<file path="src/rtl/game_ctrl_1a2b.sv">
// game_ctrl_1a2b -- 1A2B board game controller.
// Draws a secret answer from LFSR nibbles and collects four guess digits on
// enter pulses. It presents answer/guess to the downstream A/B compare stage,
// latches the resulting counts and drives four BCD nibbles to the 7-seg mux.
// Optional build macro: GAME_DUP_CHECK_EN. When defined, a guess digit that
// repeats an already-accepted digit of the current guess is ignored.
// The LFSR input is named rand_val because "rand" is a reserved word.
module game_ctrl_1a2b #(
   parameter int MAX_TRIES   = 64,
   parameter int MAX_GUESSES = 8
) (
   input  logic        clk,
   input  logic        rst,
   input  logic        start,
   input  logic        enter,
   input  logic [3:0]  in,
   input  logic [15:0] rand_val,
   input  logic [2:0]  a_cnt,
   input  logic [2:0]  b_cnt,
   output logic [15:0] answer,
   output logic [15:0] guess,
   output logic [15:0] disp,
   output logic [3:0]  disp_en,
   output logic        win,
   output logic [3:0]  attempts
);

   typedef enum logic [2:0] {
      S_IDLE,
      S_INIT,
      S_GUESS,
      S_CHECK,
      S_RESULT,
      S_WIN,
      S_LOSE
   } state_t;

   localparam logic [7:0]  TRY_LAST     = 8'(MAX_TRIES - 1);
   localparam logic [3:0]  GUESS_LIMIT  = 4'(MAX_GUESSES);
   localparam logic [15:0] FALLBACK_ANS = 16'h1234;
   localparam logic [15:0] SPLASH       = 16'h1A2B;

   state_t      state_q, state_d;
   logic [15:0] answer_q, answer_d;
   logic [15:0] guess_q, guess_d;
   logic [2:0]  dcnt_q, dcnt_d;
   logic [7:0]  try_cnt_q, try_cnt_d;
   logic [3:0]  attempts_q, attempts_d;
   logic [2:0]  a_q, a_d;
   logic [2:0]  b_q, b_d;
   logic [15:0] disp_q, disp_d;
   logic [3:0]  disp_en_q, disp_en_d;
   logic        win_q, win_d;

   logic        rand_ok;
   logic        digit_dup;
   logic        digit_ok;

   // All four candidate nibbles must be decimal and pairwise distinct
   function automatic logic nibbles_ok(input logic [15:0] v);
      logic ok;
      ok = 1'b1;
      for (int i = 0; i < 4; i++) begin
         if (v[i*4 +: 4] > 4'd9) begin
            ok = 1'b0;
         end
         for (int j = i + 1; j < 4; j++) begin
            if (v[i*4 +: 4] == v[j*4 +: 4]) begin
               ok = 1'b0;
            end
         end
      end
      return ok;
   endfunction

   // Accepted digits live in the low n nibbles because digits shift in from the right
   function automatic logic digit_seen(input logic [15:0] g, input logic [2:0] n,
                                       input logic [3:0] d);
      logic seen;
      seen = 1'b0;
      for (int i = 0; i < 4; i++) begin
         if ((i < int'(n)) && (g[i*4 +: 4] == d)) begin
            seen = 1'b1;
         end
      end
      return seen;
   endfunction

   // Qualify the LFSR sample and the incoming guess digit
   always_comb begin
      rand_ok   = nibbles_ok(rand_val);
      digit_dup = digit_seen(guess_q, dcnt_q, in);
`ifdef GAME_DUP_CHECK_EN
      digit_ok  = enter && (in <= 4'd9) && !digit_dup;
`else
      digit_ok  = enter && (in <= 4'd9);
`endif
   end

   // State register plus all datapath and output flops
   always_ff @(posedge clk) begin
      if (rst) begin
         state_q    <= S_IDLE;
         answer_q   <= 16'h0000;
         guess_q    <= 16'h0000;
         dcnt_q     <= 3'd0;
         try_cnt_q  <= 8'd0;
         attempts_q <= 4'd0;
         a_q        <= 3'd0;
         b_q        <= 3'd0;
         disp_q     <= SPLASH;
         disp_en_q  <= 4'hF;
         win_q      <= 1'b0;
      end else begin
         state_q    <= state_d;
         answer_q   <= answer_d;
         guess_q    <= guess_d;
         dcnt_q     <= dcnt_d;
         try_cnt_q  <= try_cnt_d;
         attempts_q <= attempts_d;
         a_q        <= a_d;
         b_q        <= b_d;
         disp_q     <= disp_d;
         disp_en_q  <= disp_en_d;
         win_q      <= win_d;
      end
   end

   // Next-state and datapath updates; start overrides everything, including enter
   always_comb begin
      state_d    = state_q;
      answer_d   = answer_q;
      guess_d    = guess_q;
      dcnt_d     = dcnt_q;
      try_cnt_d  = try_cnt_q;
      attempts_d = attempts_q;
      a_d        = a_q;
      b_d        = b_q;
      if (start) begin
         state_d    = S_INIT;
         guess_d    = 16'h0000;
         dcnt_d     = 3'd0;
         try_cnt_d  = 8'd0;
         attempts_d = 4'd0;
      end else begin
         case (state_q)
            S_INIT: begin
               if (rand_ok) begin
                  answer_d = rand_val;
                  state_d  = S_GUESS;
               end else if (try_cnt_q == TRY_LAST) begin
                  answer_d = FALLBACK_ANS;
                  state_d  = S_GUESS;
               end else begin
                  try_cnt_d = try_cnt_q + 8'd1;
               end
            end
            S_GUESS: begin
               if (digit_ok) begin
                  guess_d = {guess_q[11:0], in};
                  dcnt_d  = dcnt_q + 3'd1;
                  if (dcnt_q == 3'd3) begin
                     state_d = S_CHECK;
                  end
               end
            end
            S_CHECK: begin
               a_d = a_cnt;
               b_d = b_cnt;
               if (attempts_q != 4'hF) begin
                  attempts_d = attempts_q + 4'd1;
               end
               state_d = S_RESULT;
            end
            S_RESULT: begin
               if (enter) begin
                  if (a_q == 3'd4) begin
                     state_d = S_WIN;
                  end else if (attempts_q == GUESS_LIMIT) begin
                     state_d = S_LOSE;
                  end else begin
                     state_d = S_GUESS;
                     guess_d = 16'h0000;
                     dcnt_d  = 3'd0;
                  end
               end
            end
            default: begin
            end
         endcase
      end
   end

   // Display and win flag computed from the upcoming state so they register alongside it
   always_comb begin
      disp_d    = SPLASH;
      disp_en_d = 4'hF;
      win_d     = 1'b0;
      case (state_d)
         S_IDLE: begin
            disp_d    = SPLASH;
            disp_en_d = 4'hF;
         end
         S_INIT: begin
            disp_d    = 16'h0000;
            disp_en_d = 4'h0;
         end
         S_GUESS: begin
            disp_d = guess_d;
            case (dcnt_d)
               3'd0:    disp_en_d = 4'b0000;
               3'd1:    disp_en_d = 4'b0001;
               3'd2:    disp_en_d = 4'b0011;
               3'd3:    disp_en_d = 4'b0111;
               default: disp_en_d = 4'b1111;
            endcase
         end
         S_CHECK: begin
            disp_d    = guess_d;
            disp_en_d = 4'hF;
         end
         S_RESULT: begin
            disp_d    = {1'b0, a_d, 4'hA, 1'b0, b_d, 4'hB};
            disp_en_d = 4'hF;
         end
         S_WIN: begin
            disp_d    = answer_d;
            disp_en_d = 4'hF;
            win_d     = 1'b1;
         end
         S_LOSE: begin
            disp_d    = answer_d;
            disp_en_d = 4'hF;
         end
         default: begin
         end
      endcase
   end

   assign answer   = answer_q;
   assign guess    = guess_q;
   assign disp     = disp_q;
   assign disp_en  = disp_en_q;
   assign win      = win_q;
   assign attempts = attempts_q;

endmodule

</file>
<file path="config.mk">
export PLATFORM = ihp-sg13g2
export DESIGN_NAME = game_ctrl_1a2b
export DESIGN_NICKNAME = d
export VERILOG_FILES = /design/src/rtl/game_ctrl_1a2b.sv
export SDC_FILE = /design/constraint.sdc
export NUM_CORES = 1
export LEC_CHECK = 0
export BUFFER_PORTS_ARGS = -buffer_cell sg13g2_buf_2
export CORE_UTILIZATION = 50
export CTS_CLUSTER_DIAMETER = 50
export DETAILED_ROUTE_END_ITERATION = 6
export GPL_ROUTABILITY_DRIVEN = 0
export PLACE_DENSITY = 0.85
export SYNTH_ARGS = -nofsm -noshare
export SYNTH_HDL_FRONTEND = slang
export SYNTH_SLANG_ARGS = --single-unit
</file>
<file path="constraint.sdc">
create_clock -name clk -period 2.4 [get_ports clk]
set_input_delay 0.48 -clock clk [delete_from_list [all_inputs] [get_ports clk]]
set_output_delay 0.48 -clock clk [all_outputs]
set_load 0.005 [all_outputs]
</file>
==> Yosys cells after proc, flatten, opt, wreduce, memory -nomap -nowiden <==
Cells that the tools add are included.
{ "totals": {"reg_bits": 77, "out_inout_bits": 57, "input_bits": 30} }
{ "op_classes": {"n_mux": 43, "reduce_logical": 7, "eq_ne": 24, "order_cmp": 5, "add_sub_neg": 3, "bitwise_logic": 2} }
{ "op_table": {"columns": ["operator", "count"], "rows": [
  ["$mux W16", 9],
  ["$pmux W16 S4", 1],
  ["$mux W3", 17],
  ["$pmux W16 S2", 1],
  ["$eq A4 B4 Y1", 6],
  ["$eq A3 B2 Y1 const B", 7],
  ["$gt A4 B4 Y1 const B", 4],
  ["$pmux W4 S4", 1],
  ["$eq A3 B3 Y1 const B", 5],
  ["$pmux W3 S4", 1],
  ["$mux W1", 11],
  ["$eq A3 B1 Y1 const B", 3],
  ["$add A8 B1 Y8 const B", 1],
  ["$eq A8 B6 Y1 const B", 1],
  ["$pmux W4 S2", 1],
  ["$pmux W3 S2", 1],
  ["$reduce_or A2 Y1", 3],
  ["$add A4 B1 Y4 const B", 1],
  ["$eq A4 B4 Y1 const B", 1],
  ["$le A4 B4 Y1 const B", 1],
  ["$ne A4 B4 Y1 const B", 1],
  ["$add A3 B1 Y3 const B", 1],
  ["$logic_not A3 Y1", 1],
  ["$reduce_and A3 Y1", 1],
  ["other kinds (3)", 4]
]} }

==> Logic depth before layout (Yosys ltp) <==
Gate-level depths: netlist (run 1).
{ "logic_depth": {"depth_word": 17, "ltp_mapped": 9, "ltp_nobuf": 7} }

==> Worst setup path after synthesis (run 1) <==
Ideal clock, no wire load.
{ "synth_timing": {"path_kind": "input to register", "from": "in rand_val[5]", "to": "reg disp_q[12], in the netlist disp[12]", "setup_slack_ns": 0.723, "cell_stages": 9, "n_path_buf": 2, "t_arrival_ns": 1.556, "path_cell_list": "o21ai_1 -> nand4_1 -> nor4_2 -> and3_1 -> buf_8 -> o21ai_1 -> o21ai_1 -> buf_4 -> nand3b_1"} }
{ "synth_via": {"elab_chain_len": 16} }
{ "synth_rtl": {"columns": ["item", "line_no", "text"], "rows": [
  ["from (decl)", "17", "input logic [15:0] rand_val,"],
  ["$eq A4 B4 Y1", "68", "if (v[i*4 +: 4] == v[j*4 +: 4]) begin"],
  ["$mux W1 (3 in a row)", "68", null],
  ["$mux W1", "64", "if (v[i*4 +: 4] > 4'd9) begin"],
  ["$mux W1", "68", null],
  ["$mux W1 (*)", "68", null],
  ["$mux W1 (*)", "64", null],
  ["$mux W1 (*)", "68", null],
  ["$mux W1 (*)", "64", null],
  ["$mux W3", "148", "if (rand_ok) begin"],
  ["$pmux W3 S4", "146", "case (state_q)"],
  ["$mux W3", "139", "if (start) begin"],
  ["$eq A3 B2 Y1 / $eq A3 B3 Y1 (equally long branches)", "199", "case (state_d)"],
  ["$reduce_or A2 Y1 (no source line)", null, null],
  ["$pmux W16 S4 (*)", "199", null],
  ["to (signal assigned)", "123", "disp_q <= disp_d;"],
  ["to (decl)", "51", "logic [15:0] disp_q, disp_d;"]
]} }
Every way passes the cells marked *; elsewhere a longest branch is shown, timed or not.
A chain may end at the register's enable or synchronous reset.

==> Worst setup path after layout (run 1) <==
{ "layout_timing": {"from": "reg try_cnt_q[2]", "to": "reg disp_q[15], in the netlist disp[15]"} }
{ "layout_via": {"elab_chain_len": 8} }
{ "layout_rtl": {"columns": ["item", "line_no", "text"], "rows": [
  ["from (decl)", "47", "logic [7:0] try_cnt_q, try_cnt_d;"],
  ["from (signal assigned)", "119", "try_cnt_q <= try_cnt_d;"],
  ["$eq A8 B6 Y1 (*)", "151", "end else if (try_cnt_q == TRY_LAST) begin"],
  ["$mux W3", "151", null],
  ["$mux W3", "148", null],
  ["$pmux W3 S4", "146", null],
  ["$mux W3", "139", null],
  ["$eq A3 B2 Y1 / $eq A3 B3 Y1 (equally long branches)", "199", null],
  ["$reduce_or A2 Y1 (no source line)", null, null],
  ["$pmux W16 S4 (*)", "199", null]
]} }
Marked as above.

==> reports/metrics.yaml, run 1 <==
detailed_routing:
  first_pass_iters: 4
  vias: 3392
  drt-metal2-wl_um: 7930
  wl_metal4_um: 663
  metal3_length_um: 6310
  drt_iter0_drc: 226
  vias_per_cell: 5.70
  avgRoutedWirePerCell_um: 25.1
  drc: 0
  ant_nets: 0
  routed_wl_um: 14900
logic_synthesis:
  synth.avg_cell_area_um2: 17.4
  ys_ff_latch: 77
  synthFlopType: "dfrbpq_1"
  yosys_warnings: 1
  netlist-cell-type-count: 33
  synth_area_mm2: 0.00715
  seq_area_frac_synth_pct: 52.8
  syn_inst: 411
setup_path:
  crit_slowest_cell: "o21ai_1"
  worst-path-buf-inv: 1
  critPathTopFamily: "simple AND/OR/NAND/NOR gates"
  critPathMaxStageDelay_ns: 0.31
  endpoint_kind: "register"
  cp_max_fo: 8
  path_class: "reg -> reg"
  crit_top_cell: "o21ai_1"
  cp-start-kind: "register"
  cp_data_required_time_ns: 2.61
  worstPathCellList: "nand4_1, nor4_2, nand2_2, o21ai_1, o21ai_1, o21ai_1, buf_1, a21oi_1"
  cp.arrival_ns: 2.09
clock_network:
  cts_tree: "built"
  cts.repair.resized: 0
  clk_latency_ns: 0.34
  numClockSinks: 77
  h-tree-depth: 4
  cts_buffer_depth: 2
  cts_setup_buffers: 0
  cts.clk_slew.worst_paths_ns: 0.03
  ctsHoldBuffers: 0
  cts-root-buf: "buf_4"
  cts_made_buffers: 17
cells_and_area:
  num-fill-cells: 719
  n_antenna_cell: 0
  nNetsFinal: 624
  multi_input_area_mm2: 0.00303
  area.sequential_mm2: 0.00377
  final_area_mm2: 0.00885
  instances_no_fill: 595
  drive_above_1_share_pct: 18.3
  syn_to_final_growth_pct: 23.8
  final_core_util_pct: 63.4
global_route:
  grt_pass1_vias: 3454
  grt.overflow.total: 0
  antenna_found_initial: 0
  grt_max_degree: 17
  track_usage_pct: 8.72
  grt_pass1_wl_um: 23300
sta:
  whs_ns: 0.327
  finalSetupTns_ns: 0
  hold_viol: 0
  clock.fmax_ghz: 0.533
  rsz0062_at_grt: "false"
  drv_fanout: 1
  finalCritPeriodShare_pct: 78.1
  relSlewSlack_pct: 85.5
  maxSlewViolCount: 0
  setup_violations: 0
  period_minus_slack_ns: 1.88
  worst-slew-pin-transition_ns: 0.363
  worst_clock_skew_ns: 0.00385
die:
  die_h_um: 155
  die-area_mm2: 0.0239
  row_count: 31
  io_pins: 87
  tap_cells: 0
  die_x_um: 155
  floorplan.initialDensity_pct: 51.3
  coreArea_mm2: 0.0139
place:
  dp.cells: 575
  dpl-instance-area_mm2: 0.00844
  dp_hpwl_um: 12100
  port_buffers: 86
outcome:
  status: "complete, but fails checks"
  violations: "max-fanout violations"
power_and_ir_drop:
  peakVddDrop_v: 0.00369
  p_leak_nw: 361
  power_density_mw_per_mm2: 310
hold_path:
  hp-class: "reg -> reg"
run:
  maxCapViolCount: 0
-- flip-flops by register name, indices dropped and copies added (netlist names) --
signal,flops
b_q,3
dcnt_q,3
try_cnt_q,8
answer,16
state_q,3
disp,16
guess,16
attempts,4
disp_en,4
a_q,3
win,1
-- metrics by stage --
stage / setup WS (ns) / power, W
floorplan: 0.723 / 0.00186
global placement: 0.358 / 0.00191
detailed placement: 0.298 / 0.00192
CTS: 0.536 / 0.00275
global route: 0.351 / 0.00283
finish: 0.525 / 0.00274
-- final cells by class --
class                      count  share of cell area, %
multi-input combinational    288                   34.3
clock buffer                  17                   4.43
sequential                    77                   42.6
clock inverter                 3                  0.185
tie                           77                   6.31
inverter                      25                   1.54
timing repair buffer         108                   10.6
-- where the power goes --
part / internal [W] / switching [W]
registers: 0.00175 / 0.00000598
clock network: 0.000506 / 0.000331
logic: 0.0000605 / 0.0000890
total: 0.00231 / 0.000426
-- layout by cell type (no fill, tap or decap), types with 18 or more instances in the layout --
master / n
a21oi_1: 23
a22oi_1: 23
buf_1: 21
buf_2: 87
dfrbpq_1: 77
inv_1: 28
mux2_1: 18
nand2_1: 18
nor2_1: 53
tiehi: 77
xor2_1: 24
-- synthesized netlist by cell type (10+ instances only) --
| master | instances | area share, % |
|---|---|---|
| a21oi_1 | 23 | 2.9 |
| a22oi_1 | 23 | 3.5 |
| and2_1 | 11 | 1.4 |
| buf_1 | 14 | 1.4 |
| dfrbpq_1 | 77 | 53 |
| inv_1 | 25 | 1.9 |
| mux2_1 | 18 | 4.6 |
| nand2_1 | 18 | 1.8 |
| nor2_1 | 53 | 5.4 |
| nor2b_1 | 16 | 2.0 |
| nor3_1 | 10 | 1.3 |
| o21ai_1 | 16 | 2.0 |
| or2_1 | 13 | 1.6 |
| xor2_1 | 24 | 4.9 |
-- tightest hold or removal path, stage by stage (launching register included) --
cell      delay, ns
dfrbpq_1       0.18
xnor2_1        0.08
nor2_1         0.03
-- per-layer routing --
layer | track usage (%) | vias up | part of all wire [%]
Metal1 | - | 1755 | -
Metal4 | 0.115 | 0 | 4.4
Metal5 | 0 | - | 0
Metal2 | 22.9 | 1526 | 53
Metal3 | 13.0 | 111 | 42
-- path summary, 6_finish.rpt --
| kind | start | to | slack (ns) | depth (start not counted) |
|---|---|---|---|---|
| worst max-delay path | try_cnt_q[2] | disp[15] | 0.52 | 8 |
| worst min-delay path | try_cnt_q[5] | try_cnt_q[5] | 0.33 | 2 |
| worst max register to register | try_cnt_q[2] | disp[15] | 0.52 | 8 |
| worst min register to register | try_cnt_q[5] | try_cnt_q[5] | 0.33 | 2 |
-- cells by family after synthesis --
| family | Yosys count | share of synthesized area, % |
|---|---|---|
| xor+xnor | 32 | 6.50 |
| simple gates | 167 | 21.2 |
| compound gates | 71 | 10.2 |
| buf+inv | 45 | 4.72 |
| mux | 18 | 4.57 |
| other cells | 1 | 0.102 |
| flops | 77 | 52.8 |
No activity file was read; power rests on OpenSTA's default activity.
==> inputs of run 2 (changes only) <==
PLACE_DENSITY = 0.88   (was 0.85)
clock period = 1.6 ns   (was 2.4 ns; I/O delays follow)
==> run 2 against run 1 <==
Against the previous run:
- register-to-register slack worse by 0.45 ns
- utilization increased by 3.4 points
- final cell count grew 8.7%
- via count grew 8.7%
- largest power group unchanged
- the flow still finishes with violations (max-fanout violations)
- largest cell class unchanged
- sequential share of layout area fell by 2.2 points
- sequential power rose by 50%
- critical path depth rose by 1
- global-route usage up 0.65 points
==> reports/metrics.yaml, run 2 (same netlist as run 1, synthesis figures left out) <==
outcome:
  status: "complete, but fails checks"
  violations: "max-fanout violations"
setup_path:
  rr_worst_depth: 9  # +1
  cp-start-kind: "register"
  r2r_end: "disp[11]"
  r2r-start: "try_cnt_q[2]"
  cp_max_fo: 7  # -1
  reg2reg_slack_ns: 0.08  # -0.45 ns
  endpoint_kind: "register"
  path_class: "reg -> reg"
  cp.arrival_ns: 1.73  # -0.36 ns
  cp_data_required_time_ns: 1.81  # -0.80 ns
sta:
  relSlewSlack_pct: 87.9  # +2.3 points
  finalCritPeriodShare_pct: 95.0  # +17 points
  worst-slew-pin-transition_ns: 0.304  # -0.0582 ns
  whs_ns: 0.197  # -0.130 ns
  clock.fmax_ghz: 0.658  # +23%
  maxSlewViolCount: 0  # unchanged
  period_minus_slack_ns: 1.52  # -0.355 ns
  setup_violations: 0  # unchanged
  finalSetupTns_ns: 0  # unchanged
  worst_clock_skew_ns: 0.00600  # +0.00215 ns
  hold_viol: 0  # unchanged
  drv_fanout: 1  # unchanged
place:
  dp.cells: 626  # +8.9%
  dpl-instance-area_mm2: 0.00890  # +5.4%
  dp_hpwl_um: 13100  # +8.8%
  port_buffers: 86  # unchanged
die:
  row_count: 31  # unchanged
  coreArea_mm2: 0.0139  # unchanged
  die_x_um: 155  # unchanged
  die-area_mm2: 0.0239  # unchanged
  floorplan.initialDensity_pct: 51.3  # unchanged
  tap_cells: 0  # unchanged
  io_pins: 87  # unchanged
  die_h_um: 155  # unchanged
clock_network:
  cts.clk_slew.worst_paths_ns: 0.03  # about the same
  clk_latency_ns: 0.33  # about the same
  cts_buffer_depth: 2  # unchanged
  h-tree-depth: 4  # unchanged
  cts_tree: "built"
  cts-root-buf: "buf_4"
  numClockSinks: 77  # unchanged
  ctsHoldBuffers: 0  # unchanged
  cts_made_buffers: 17  # unchanged
cells_and_area:
  final_area_mm2: 0.00933  # +5.4%
  nNetsFinal: 676  # +8.3%
  n_antenna_cell: 0  # unchanged
  instances_no_fill: 647  # +8.7%
  mostFrequentLayoutCells: "buf_2 (99), dfrbpq_1 (77), tiehi (77)"
  final_common_cell: "buf_2"
  syn_to_final_growth_pct: 30.4
  drive_above_1_share_pct: 19.9  # +1.6 points
global_route:
  grt_max_degree: 17  # unchanged
  track_usage_pct: 9.37  # +0.65 points
  grt_pass1_vias: 3699  # +7.1%
  grt_pass1_wl_um: 25200  # +8.0%
  antenna_found_initial: 0  # unchanged
  grt.overflow.total: 0  # unchanged
run:
  maxCapViolCount: 0  # unchanged
hold_path:
  hold_path_end: "state_q[0]"
  holdPathStages: 2  # unchanged
  worstHoldStart: "rst"
  hp-class: "in -> reg"
power_and_ir_drop:
  total_power_w: 0.00415  # +51%
  power_density_mw_per_mm2: 445  # +44%
  p_leak_nw: 342  # -5.2%
  peakVddDrop_v: 0.00752  # +100%
detailed_routing:
  vias_per_cell: 5.70  # about the same
  ant_nets: 0  # unchanged
  first_pass_iters: 4  # unchanged
  drc: 0  # unchanged
  routed_wl_um: 16300  # +9.2%
  vias: 3688  # +8.7%
  drt_iter0_drc: 238  # +5.3%
  avgRoutedWirePerCell_um: 25.2  # +0.44%
==> run 2: what timing repair did <==
item                       in CTS  in global routing
setup buffers                   0                  1
setup endpoints to repair       0                 21
gates resized for setup         0                  2
==> run 2: power breakdown <==
group	internal (W)	total [W]	switching, W
Clock	0.000757	0.00126	0.000500
Sequential	0.00262	0.00263	0.0000102
Combinational	0.000114	0.000262	0.000147
==> run 2: metal layers <==
layer	vias to the layer above	share of wire (%)	GRT usage (%)	wire, um
Metal5	-	0.17	0	27
Metal4	6	6.1	0.422	994
Metal3	185	41	13.7	6740
Metal2	1640	52	24.7	8520
Metal1	1857	-	-	-
==> run 2: worst max-delay path: stages, from the launching register on <==
cell,delay (ns)
dfrbpq_1,0.21
nand4_1,0.19
nor4_2,0.23
nand2_2,0.11
buf_1,0.12
buf_1,0.15
nand2_1,0.07
mux2_1,0.13
nor2_1,0.05
or3_1,0.14
==> run 2: cell type report <==
cell class | count | area (um2)
multi-input combinational | 288 | 3050
clock inverter | 3 | 16.3
timing repair buffer | 160 | 1400
inverter | 25 | 136
sequential | 77 | 3770
clock buffer | 17 | 392
fill | 680 | 4620
tie | 77 | 559
==> run 2: worst max path at each step <==
stage                     slack, ns  endpoint          from
after global placement        -0.09  disp[11]   rand_val[5]
after CTS                      0.05  disp[11]    state_q[0]
after detailed placement      -0.16  disp[11]   rand_val[6]
after global routing          -0.02  disp[11]  try_cnt_q[1]
final                          0.08  disp[11]  try_cnt_q[2]
after floorplan                0.08  disp[12]   rand_val[5]
==> run 2: stage by stage <==
stage	setup slack (ns)	util, %
finish	0.0799	66.9
global route	-0.0202	66.9
CTS	0.0481	66.7
detailed placement	-0.159	63.8
global placement	-0.0936	63.8
floorplan	0.0828	-
==> inputs of run 3 (changes only) <==
BUFFER_PORTS_ARGS = not set   (was -buffer_cell sg13g2_buf_2)
DONT_BUFFER_PORTS = 1   (was not set)
PLACE_DENSITY = 0.8   (was 0.88)
==> run 3 against run 2 <==
Against the previous run:
- clock skew shrank 0.00068 ns
- global-route usage shrank 1.2 points
- critical endpoint is now disp[8]
- the flow still finishes with violations (max-fanout violations)
- utilization shrank 7.7 points
- largest power group unchanged
==> reports/metrics.yaml, run 3 (same netlist as run 1, synthesis figures left out) <==
power_and_ir_drop:
  p_leak_nw: 396  # +16%
  pwr-share-comb_pct: 4.0  # -2.3 points
  peakVddDrop_v: 0.00935  # +24%
  p_sw_share_pct: 14.4  # -1.5 points
  power_frac_seq_pct: 65.5  # +2.1 points
  clkPwrFrac_pct: 30.6  # +0.3 points
  internal_power_w: 0.00345  # -1.3%
  power_density_mw_per_mm2: 488  # +9.5%
  total_power_w: 0.00403  # -3.0%
  netSwitchingPower_w: 0.000579  # -12%
clock_network:
  cts_made_buffers: 17  # unchanged
  cts-root-buf: "buf_4"
  cts_tree: "built"
  cts_buffer_depth: 2  # unchanged
  cts.clk_slew.worst_paths_ns: 0.03  # about the same
  numClockSinks: 77  # unchanged
  ctsHoldBuffers: 0  # unchanged
  clk_latency_ns: 0.33  # about the same
  h-tree-depth: 4  # unchanged
setup_path:
  crit_end: "disp[8]"
  rr_worst_depth: 9  # unchanged
  crit_start: "a_q[1]"
  critPathTopFamily: "compound AO/OA/AOI/OAI gates"
  cp_max_fo: 7  # unchanged
  cp_data_required_time_ns: 1.80  # about the same
  cp.arrival_ns: 1.71  # -0.02 ns
  cp-start-kind: "register"
  critPathMaxStageDelay_ns: 0.18  # -0.05 ns
  endpoint_kind: "register"
  r2r_end: "disp[8]"
  path_class: "reg -> reg"
  worstPathCellList: "nor2_1, a21oi_1, and2_1, nor3_1, buf_1, o21ai_1, o21ai_1, buf_2, a21oi_1"
  worst-path-buf-inv: 2  # unchanged
  crit_slowest_cell: "dfrbpq_1"
  r2r-start: "a_q[1]"
  reg2reg_slack_ns: 0.09  # about the same
  cp.depth: 9  # unchanged
sta:
  worst-slew-pin-transition_ns: 0.339  # +0.0346 ns
  maxSlewViolCount: 0  # unchanged
  period_minus_slack_ns: 1.51  # -0.00832 ns
  finalCritPeriodShare_pct: 94.5  # -0.52 points
  drv_fanout: 1  # unchanged
  worst_clock_skew_ns: 0.00531  # -0.000683 ns
  finalSetupTns_ns: 0  # unchanged
  clock.fmax_ghz: 0.661  # +0.55%
  hold_viol: 0  # unchanged
  relSlewSlack_pct: 86.5  # -1.4 points
  whs_ns: 0.0450  # -0.152 ns
  setup_violations: 0  # unchanged
cells_and_area:
  nNetsFinal: 562  # -17%
  mostFrequentLayoutCells: "tiehi (77), dfrbpq_1 (76), nor2_1 (53)"
  final_common_cell: "tiehi"
  drive_above_1_share_pct: 5.63  # -14 points
  n_antenna_cell: 0  # unchanged
  final_core_util_pct: 59.2  # -7.7 points
  final_area_mm2: 0.00826  # -11%
  syn_to_final_growth_pct: 15.5
die:
  die_x_um: 155  # unchanged
  coreArea_mm2: 0.0139  # unchanged
  die_h_um: 155  # unchanged
  row_count: 31  # unchanged
  floorplan.initialDensity_pct: 51.3  # unchanged
  die-area_mm2: 0.0239  # unchanged
  tap_cells: 0  # unchanged
  io_pins: 87  # unchanged
outcome:
  violations: "max-fanout violations"
  status: "complete, but fails checks"
global_route:
  track_usage_pct: 8.21  # -1.2 points
  antenna_found_initial: 0  # unchanged
  grt.overflow.total: 0  # unchanged
  grt_pass1_vias: 3106  # -16%
  grt_pass1_wl_um: 21700  # -14%
  grt_max_degree: 32  # +15
detailed_routing:
  drt_iter0_drc: 238  # unchanged
  drc: 0  # unchanged
  ant_nets: 0  # unchanged
  drt-metal2-wl_um: 7310  # -14%
  avgRoutedWirePerCell_um: 26.9  # +7.0%
  first_pass_iters: 4  # unchanged
  wl_metal4_um: 900  # -9.5%
  metal3_length_um: 6130  # -9.1%
  vias_per_cell: 6.01  # +5.4%
  vias: 3203  # -13%
  routed_wl_um: 14400  # -12%
run:
  maxCapViolCount: 0  # unchanged
hold_path:
  hp-class: "in -> reg"
place:
  dpl-instance-area_mm2: 0.00781  # -12%
  dp_hpwl_um: 11800  # -10%
  port_buffers: 0  # -100%
[run 3: metrics by stage]
step | std cells | setup WS (ns)
2_1_floorplan | 487 | 0.0828
3_3_place_gp | 508 | 0.0172
3_5_place_dp | 508 | -0.0530
4_1_cts | 528 | 0.0452
5_1_grt | 533 | -0.0130
6_report | 533 | 0.0882
[run 3: layer usage]
layer | vias to the layer above | share of wire (%) | global-route usage [%]
Metal5 | - | 0.091 | 0
Metal4 | 2 | 6.3 | 0.422
Metal3 | 143 | 43 | 12.6
Metal2 | 1418 | 51 | 20.9
Metal1 | 1640 | - | -
[run 3: power by group through the flow]
stage / Combinational, W / Sequential (W) / Clock, W
3_5_place_dp: 0.000149 / 0.00266 / 0
6_report: 0.000159 / 0.00264 / 0.00123
3_3_place_gp: 0.000144 / 0.00266 / 0
4_1_cts: 0.000150 / 0.00264 / 0.00127
2_1_floorplan: 0.000130 / 0.00266 / 0
5_1_grt: 0.000174 / 0.00264 / 0.00135
[run 3: how the worst min path moves through the flow]
stage | slack, ns | depth (start not counted) | endpoint | start
after floorplan | 0.30 | 2 | try_cnt_q[5] | try_cnt_q[5]
after global placement | 0.32 | 2 | try_cnt_q[3] | try_cnt_q[3]
after detailed placement | 0.31 | 2 | try_cnt_q[5] | try_cnt_q[5]
after CTS | 0.04 | 1 | dcnt_q[1] | rst
after global routing | 0.03 | 1 | dcnt_q[1] | rst
final | 0.04 | 1 | dcnt_q[1] | rst
[run 3: worst reg2reg max path, stage delays in order (launching register included)]
cell and delay, ns:
dfrbpq_1 0.18, nor2_1 0.15, a21oi_1 0.16, and2_1 0.13, nor3_1 0.10, buf_1 0.16, o21ai_1 0.10, o21ai_1 0.18
buf_2 0.17, a21oi_1 0.05
[run 3: timing repair]
| action | in CTS | in global routing |
|---|---|---|
| hold endpoints to repair | 0 | 0 |
| resized for setup | 0 | 2 |
| endpoints found under the setup margin | 0 | 17 |
| setup buffers | 0 | 5 |
[run 3: area by class of cell]
cell class              instances  area (um2)
flip-flops and latches         77        3770
inverters                      25         136
multi-input cells             288        3040
clock buffers                  17         392
repair buffers                 46         345
tie cells                      77         559
fillers                       706        5690
clock inverters                 3        16.3
